**src/rtl/slow_window_if.sv**
```systemverilog
// Bus-side view of the slow-window tracker: access strobe, device selects,
// settings-register enables in; clock-select/clock-gate decisions out.
interface slow_window_if;
    logic       BACT;
    logic       IACKCS, VIACS, IWMCS, SCCCS, SCSICS, SndCSWR;
    logic       SlowIACK, SlowVIA, SlowIWM, SlowSCC, SlowSCSI, SlowSnd;
    logic       SlowClockGate;
    logic [3:0] SlowTimeout;
    logic       Slow, SlowGate, SlowBusy;

    modport master (
        output BACT, IACKCS, VIACS, IWMCS, SCCCS, SCSICS, SndCSWR,
        output SlowIACK, SlowVIA, SlowIWM, SlowSCC, SlowSCSI, SlowSnd,
        output SlowClockGate, SlowTimeout,
        input  Slow, SlowGate, SlowBusy
    );

    modport slave (
        input  BACT, IACKCS, VIACS, IWMCS, SCCCS, SCSICS, SndCSWR,
        input  SlowIACK, SlowVIA, SlowIWM, SlowSCC, SlowSCSI, SlowSnd,
        input  SlowClockGate, SlowTimeout,
        output Slow, SlowGate, SlowBusy
    );
endinterface

```
**src/rtl/slow_window.sv**
```systemverilog
// Holds the CPU at stock speed while an enabled slow peripheral is accessed,
// plus SlowTimeout prescaled ticks after the access ends.
module slow_window #(
    parameter int PRESCALE = 256
) (
    input  logic         CLK,
    input  logic         POR,
    slow_window_if.slave bus
);
    localparam int PW = (PRESCALE > 1) ? $clog2(PRESCALE) : 1;
    localparam logic [PW-1:0] PRE_MAX = PW'(PRESCALE - 1);

    typedef enum logic [1:0] {
        IDLE   = 2'd0,
        ACCESS = 2'd1,
        HOLD   = 2'd2
    } state_e;

    state_e        state_q, state_d;
    logic [3:0]    cnt_q, cnt_d;
    logic [PW-1:0] pre_q, pre_d;
    logic          bact_q;
    logic          slow_q, gate_q, busy_q;
    logic          slow_hit, end_acc, slow_d;

    assign slow_hit = bus.BACT & |{bus.IACKCS  & bus.SlowIACK,
                                   bus.VIACS   & bus.SlowVIA,
                                   bus.IWMCS   & bus.SlowIWM,
                                   bus.SCCCS   & bus.SlowSCC,
                                   bus.SCSICS  & bus.SlowSCSI,
                                   bus.SndCSWR & bus.SlowSnd};
    assign end_acc  = bact_q & ~bus.BACT;

    always_comb begin
        state_d = state_q;
        cnt_d   = cnt_q;
        pre_d   = pre_q;
        case (state_q)
            IDLE: begin
                if (slow_hit) state_d = ACCESS;
            end
            ACCESS: begin
                if (end_acc) begin
                    state_d = (bus.SlowTimeout == 4'd0) ? IDLE : HOLD;
                    cnt_d   = bus.SlowTimeout;
                    pre_d   = '0;
                end
            end
            HOLD: begin
                // A new slow access beats expiry; the count is reloaded when it ends.
                if (slow_hit) begin
                    state_d = ACCESS;
                end else if (pre_q == PRE_MAX) begin
                    pre_d = '0;
                    cnt_d = cnt_q - 4'd1;
                    if (cnt_q <= 4'd1) state_d = IDLE;
                end else begin
                    pre_d = pre_q + 1'b1;
                end
            end
            default: state_d = IDLE;
        endcase
    end

    assign slow_d = (state_d != IDLE);

    always_ff @(posedge CLK) begin
        if (POR) begin
            state_q <= IDLE;
            cnt_q   <= '0;
            pre_q   <= '0;
            bact_q  <= 1'b0;
            slow_q  <= 1'b0;
            gate_q  <= 1'b0;
            busy_q  <= 1'b0;
        end else begin
            state_q <= state_d;
            cnt_q   <= cnt_d;
            pre_q   <= pre_d;
            bact_q  <= bus.BACT;
            slow_q  <= slow_d;
            gate_q  <= slow_d & bus.SlowClockGate;
            busy_q  <= (state_d == HOLD);
        end
    end

    assign bus.Slow     = slow_q;
    assign bus.SlowGate = gate_q;
    assign bus.SlowBusy = busy_q;
endmodule

```
**src/flat_wrapper.sv**
```systemverilog
// flat-port wrapper written by rule: the top's interface ports become plain ports
module slow_window_flat 
#(
    parameter int PRESCALE = 256
)
  (CLK, POR, bus_BACT, bus_IACKCS, bus_VIACS, bus_IWMCS, bus_SCCCS, bus_SCSICS, bus_SndCSWR, bus_SlowIACK, bus_SlowVIA, bus_SlowIWM, bus_SlowSCC, bus_SlowSCSI, bus_SlowSnd, bus_SlowClockGate, bus_SlowTimeout, bus_Slow, bus_SlowGate, bus_SlowBusy);
  slow_window_if bus_i ();
  input  logic CLK;
  input  logic POR;
  input wire logic [$bits(bus_i.BACT)-1:0] bus_BACT;
  input wire logic [$bits(bus_i.IACKCS)-1:0] bus_IACKCS;
  input wire logic [$bits(bus_i.VIACS)-1:0] bus_VIACS;
  input wire logic [$bits(bus_i.IWMCS)-1:0] bus_IWMCS;
  input wire logic [$bits(bus_i.SCCCS)-1:0] bus_SCCCS;
  input wire logic [$bits(bus_i.SCSICS)-1:0] bus_SCSICS;
  input wire logic [$bits(bus_i.SndCSWR)-1:0] bus_SndCSWR;
  input wire logic [$bits(bus_i.SlowIACK)-1:0] bus_SlowIACK;
  input wire logic [$bits(bus_i.SlowVIA)-1:0] bus_SlowVIA;
  input wire logic [$bits(bus_i.SlowIWM)-1:0] bus_SlowIWM;
  input wire logic [$bits(bus_i.SlowSCC)-1:0] bus_SlowSCC;
  input wire logic [$bits(bus_i.SlowSCSI)-1:0] bus_SlowSCSI;
  input wire logic [$bits(bus_i.SlowSnd)-1:0] bus_SlowSnd;
  input wire logic [$bits(bus_i.SlowClockGate)-1:0] bus_SlowClockGate;
  input wire logic [$bits(bus_i.SlowTimeout)-1:0] bus_SlowTimeout;
  output wire logic [$bits(bus_i.Slow)-1:0] bus_Slow;
  output wire logic [$bits(bus_i.SlowGate)-1:0] bus_SlowGate;
  output wire logic [$bits(bus_i.SlowBusy)-1:0] bus_SlowBusy;
  assign bus_i.BACT = bus_BACT;
  assign bus_i.IACKCS = bus_IACKCS;
  assign bus_i.VIACS = bus_VIACS;
  assign bus_i.IWMCS = bus_IWMCS;
  assign bus_i.SCCCS = bus_SCCCS;
  assign bus_i.SCSICS = bus_SCSICS;
  assign bus_i.SndCSWR = bus_SndCSWR;
  assign bus_i.SlowIACK = bus_SlowIACK;
  assign bus_i.SlowVIA = bus_SlowVIA;
  assign bus_i.SlowIWM = bus_SlowIWM;
  assign bus_i.SlowSCC = bus_SlowSCC;
  assign bus_i.SlowSCSI = bus_SlowSCSI;
  assign bus_i.SlowSnd = bus_SlowSnd;
  assign bus_i.SlowClockGate = bus_SlowClockGate;
  assign bus_i.SlowTimeout = bus_SlowTimeout;
  assign bus_Slow = bus_i.Slow;
  assign bus_SlowGate = bus_i.SlowGate;
  assign bus_SlowBusy = bus_i.SlowBusy;
  slow_window #(.PRESCALE(PRESCALE)) u_core (.CLK(CLK), .POR(POR), .bus(bus_i));
endmodule
```
**config.mk**
```make
export PLATFORM = asap7
export DESIGN_NAME = slow_window_flat
export DESIGN_NICKNAME = d
export VERILOG_FILES = /design/src/rtl/slow_window_if.sv /design/src/rtl/slow_window.sv /design/src/flat_wrapper.sv
export SDC_FILE = /design/constraint.sdc
export NUM_CORES = 1
export LEC_CHECK = 0
export BUFFER_PORTS_ARGS = -buffer_cell BUFx2_ASAP7_75t_R
export CORE_MARGIN = 1.2
export CORE_UTILIZATION = 40
export CORNER = BC
export CTS_BUF_LIST = BUFx8_ASAP7_75t_R
export CTS_CLUSTER_SIZE = 20
export DETAILED_ROUTE_END_ITERATION = 7
export SYNTH_ARGS = -nofsm -noshare
export SYNTH_HDL_FRONTEND = slang
export SYNTH_SLANG_ARGS = --single-unit
export TNS_END_PERCENT = 50
```
**constraint.sdc**
```tcl
# times in ps, capacitances in fF
create_clock -name CLK -period 395 [get_ports CLK]
set_input_delay 39.5 -clock CLK [delete_from_list [all_inputs] [get_ports CLK]]
set_output_delay 39.5 -clock CLK [all_outputs]
set_load 0.5 [all_outputs]
```
==> impl_metrics.ini <==
[outcome]
status = complete, no violations

[sta]
clock.fmax_mhz = 5200
period_share = 0.487
finClkSkew_ps = 1.22
hold_violations = 0
min_period_ps = 192
rsz0062_at_grt = no
setup_viol = 0
drv_slew = 0
worstMarginPinSlew_ps = 44.4
max_slew_margin = 0.861
final.setup.tns_ps = 0

[placement]
port_buffers = 22
gp_congestion = 0.467
dpl.hpwl_um = 222

[critical_path]
reg2reg_from = u_core.state_q[0]$_SDFF_PP0_
end_kind = register
cp_slowest_cell = DFFHQNx1
critPathMaxFanout = 7
arrival_ps = 219
worstPathCellList = INVx1, OR5x2, AND3x2, AOI21x1, OA211x2
slowest_delay_ps = 50
crit_family = simple AND/OR/NAND/NOR gates
required_ps = 421
worstSetupPathType = register to register
startpoint_type = register
r2r_end = u_core.cnt_q[1]$_SDFFE_PP0P_
r2r_slack_ps = 203
crit_buf_inv = 1
ff2ff_path_depth = 5

[yosys]
synthFlopType = DFFHQNx1
async_flop_share = 0
syn_nets = 133
ys.warnings.count = 1
synth_compound_area_frac = 0.311
synth_cells = 113
synthXorXnorAreaFrac = 0.0114
ys_seq_area_frac = 0.352
synthDistinctLibCells = 31
synth_area_leader_cell = DFFHQNx1
synth-adder-area-share = 0
ys_top_cells_by_area = DFFHQNx1, AO21x1, INVx1
synth_top_area_frac = 0.352
synth_comb_area_leader = compound AO/OA/AOI/OAI gates
synth_area_um2 = 14.1
synth_commonest_cells = DFFHQNx1, INVx1, AO21x1
syn_area_per_cell_um2 = 0.125
synth-seq-cells = 17
synth-simple-area-share = 0.263

[die]
io-pin-count = 23
die_y_um = 8.33
initial_core_util = 0.422
coreArea_um2 = 33.4
die_w_um = 8.33
row_count = 21
die_area_um2 = 69.4

[finish]
utilization = 0.521
antennaDiodeCount = 0
nets = 159
syn_to_final_growth_pct = 23.6
drive_gt1_frac = 0.362

[global_routing]
grt_max_degree = 12
grt_pass1_wl_um = 453
gr-total-overflow = 0
gr-usage-all-layers = 0.0505
first_global_vias = 1120

[pwr]
switching_share = 0.221
p_switching_uw = 31.8
p_int_uw = 112
power_density_mw_per_mm2 = 8300
peakVddDrop_mv = 4.26
clkPwrFrac = 0.397
power.leakage_nw = 10.2
p_seq_frac = 0.479
comb_power_share = 0.125

[hold_path]
hold_start = bus_SlowClockGate
min_to = u_core.bus.SlowGate$_SDFF_PP0_
min_path_type = input port to register
whs_path_depth = 2

[clocking]
cts_root_buf = BUFx8
cts_tree = built
ctsHoldBuffers = 0
htreeDepth = 1
cts_buffer_depth = 2
clkSlewWorstSetupHoldPaths_ps = 11
cts_resized = 0
postCtsSetupBuffers = 0
clock-sinks = 17
clkLatencyLatePin_ps = 33
cts_made_buffers = 3

[routing]
drc = 0
via_per_inst = 6.09
drtPass1Iterations = 3
dr_wl_m4_um = 21
m2Wirelength_um = 98
totalWireLength_um = 268
vias = 1096
ant_nets = 0
wl_m3_um = 129
drt_iter0_drc = 16
detail_route.wl_per_cell_um = 1.49

[run]
max_cap_violations = 0
==> per-stage QoR <==
stage	hold slack, ps	cells	total power [mW]	worst slack, ps	cell area [um^2]
after floorplan	38.4	113	0.0826	209	14.1
after detailed placement	40.8	176	0.0891	192	16.8
final	18.5	180	0.144	203	17.4
after global routing	18.3	180	0.147	196	17.4
after CTS	18.9	180	0.145	204	17.4
after global placement	40.9	176	0.0889	194	16.8
==> cells by family after synthesis <==
kind of cell,Yosys count
AOI/OAI and AO/OA,37
xor gates and xnor gates,1
buffers and inverters,19
DFF,17
and+or+nand+nor,39
==> layer usage <==
layer / GRT usage / share of wire / vias to the layer above
M1: - / - / 462
M2: 0.103 / 0.37 / 564
M3: 0.0966 / 0.48 / 49
M4: 0.0186 / 0.078 / 21
M5: 0.0311 / 0.075 / 0
M6: 0 / 0 / 0
M7: 0 / 0 / -
==> final cells by class <==
class                   instances  area, um^2
well taps                      42        1.22
clock inverters                 1      0.0437
multi-input cells              77        8.24
repair buffers                 22        1.60
flip-flops and latches         17        4.96
fillers                       189        16.0
clock buffers                   3       0.525
inverters                      18       0.802
==> sequential cells by signal (all words and copies together) (netlist names) <==
signal,cells
u_core.bact_q,1
u_core.bus.Slow,1
u_core.bus.SlowBusy,1
u_core.bus.SlowGate,1
u_core.cnt_q,4
u_core.pre_q,8
u_core.state_q,1
==> worst max-delay path by stage <==
stage / cells past startpoint / start / end
5_1_grt: 5 / u_core.state_q[0]$_SDFF_PP0_ / u_core.cnt_q[1]$_SDFFE_PP0P_
2_1_floorplan: 5 / u_core.state_q[0]$_SDFF_PP0_ / u_core.pre_q[1]$_SDFFE_PP0P_
4_1_cts: 5 / u_core.state_q[0]$_SDFF_PP0_ / u_core.cnt_q[1]$_SDFFE_PP0P_
3_3_place_gp: 6 / bus_SndCSWR / u_core.cnt_q[1]$_SDFFE_PP0P_
3_5_place_dp: 6 / bus_SndCSWR / u_core.cnt_q[1]$_SDFFE_PP0P_
6_report: 5 / u_core.state_q[0]$_SDFF_PP0_ / u_core.cnt_q[1]$_SDFFE_PP0P_
==> cells in the final DEF, fill, tap and decap left out, drive strengths merged <==
cell type / Yosys / routed
INV: 18 / 19
OR5: 3 / 3
AND2: 6 / 6
OR3: 5 / 5
AOI211: 1 / 1
OA31: 1 / 1
XNOR2: 1 / 1
NAND2: 2 / 2
OA21: 4 / 4
OR2: 3 / 3
AND4: 1 / 1
AND3: 6 / 6
AND5: 1 / 1
OR4: 7 / 7
AOI22: 1 / 1
AO21: 11 / 11
AO22: 3 / 3
BUF: 1 / 25
AOI21: 5 / 5
OAI21: 4 / 4
AOI221: 2 / 2
DFFHQN: 17 / 17
OA211: 3 / 3
AO32: 2 / 2
NOR2: 5 / 5
==> power groups by stage <==
stage	Combinational [mW]	Sequential [mW]	Clock [mW]
global placement	0.0180	0.0710	0
detailed placement	0.0181	0.0709	0
global route	0.0190	0.0692	0.0594
finish	0.0180	0.0691	0.0572
CTS	0.0181	0.0691	0.0579
floorplan	0.0118	0.0708	0
No activity file was read; power rests on OpenSTA's default activity.
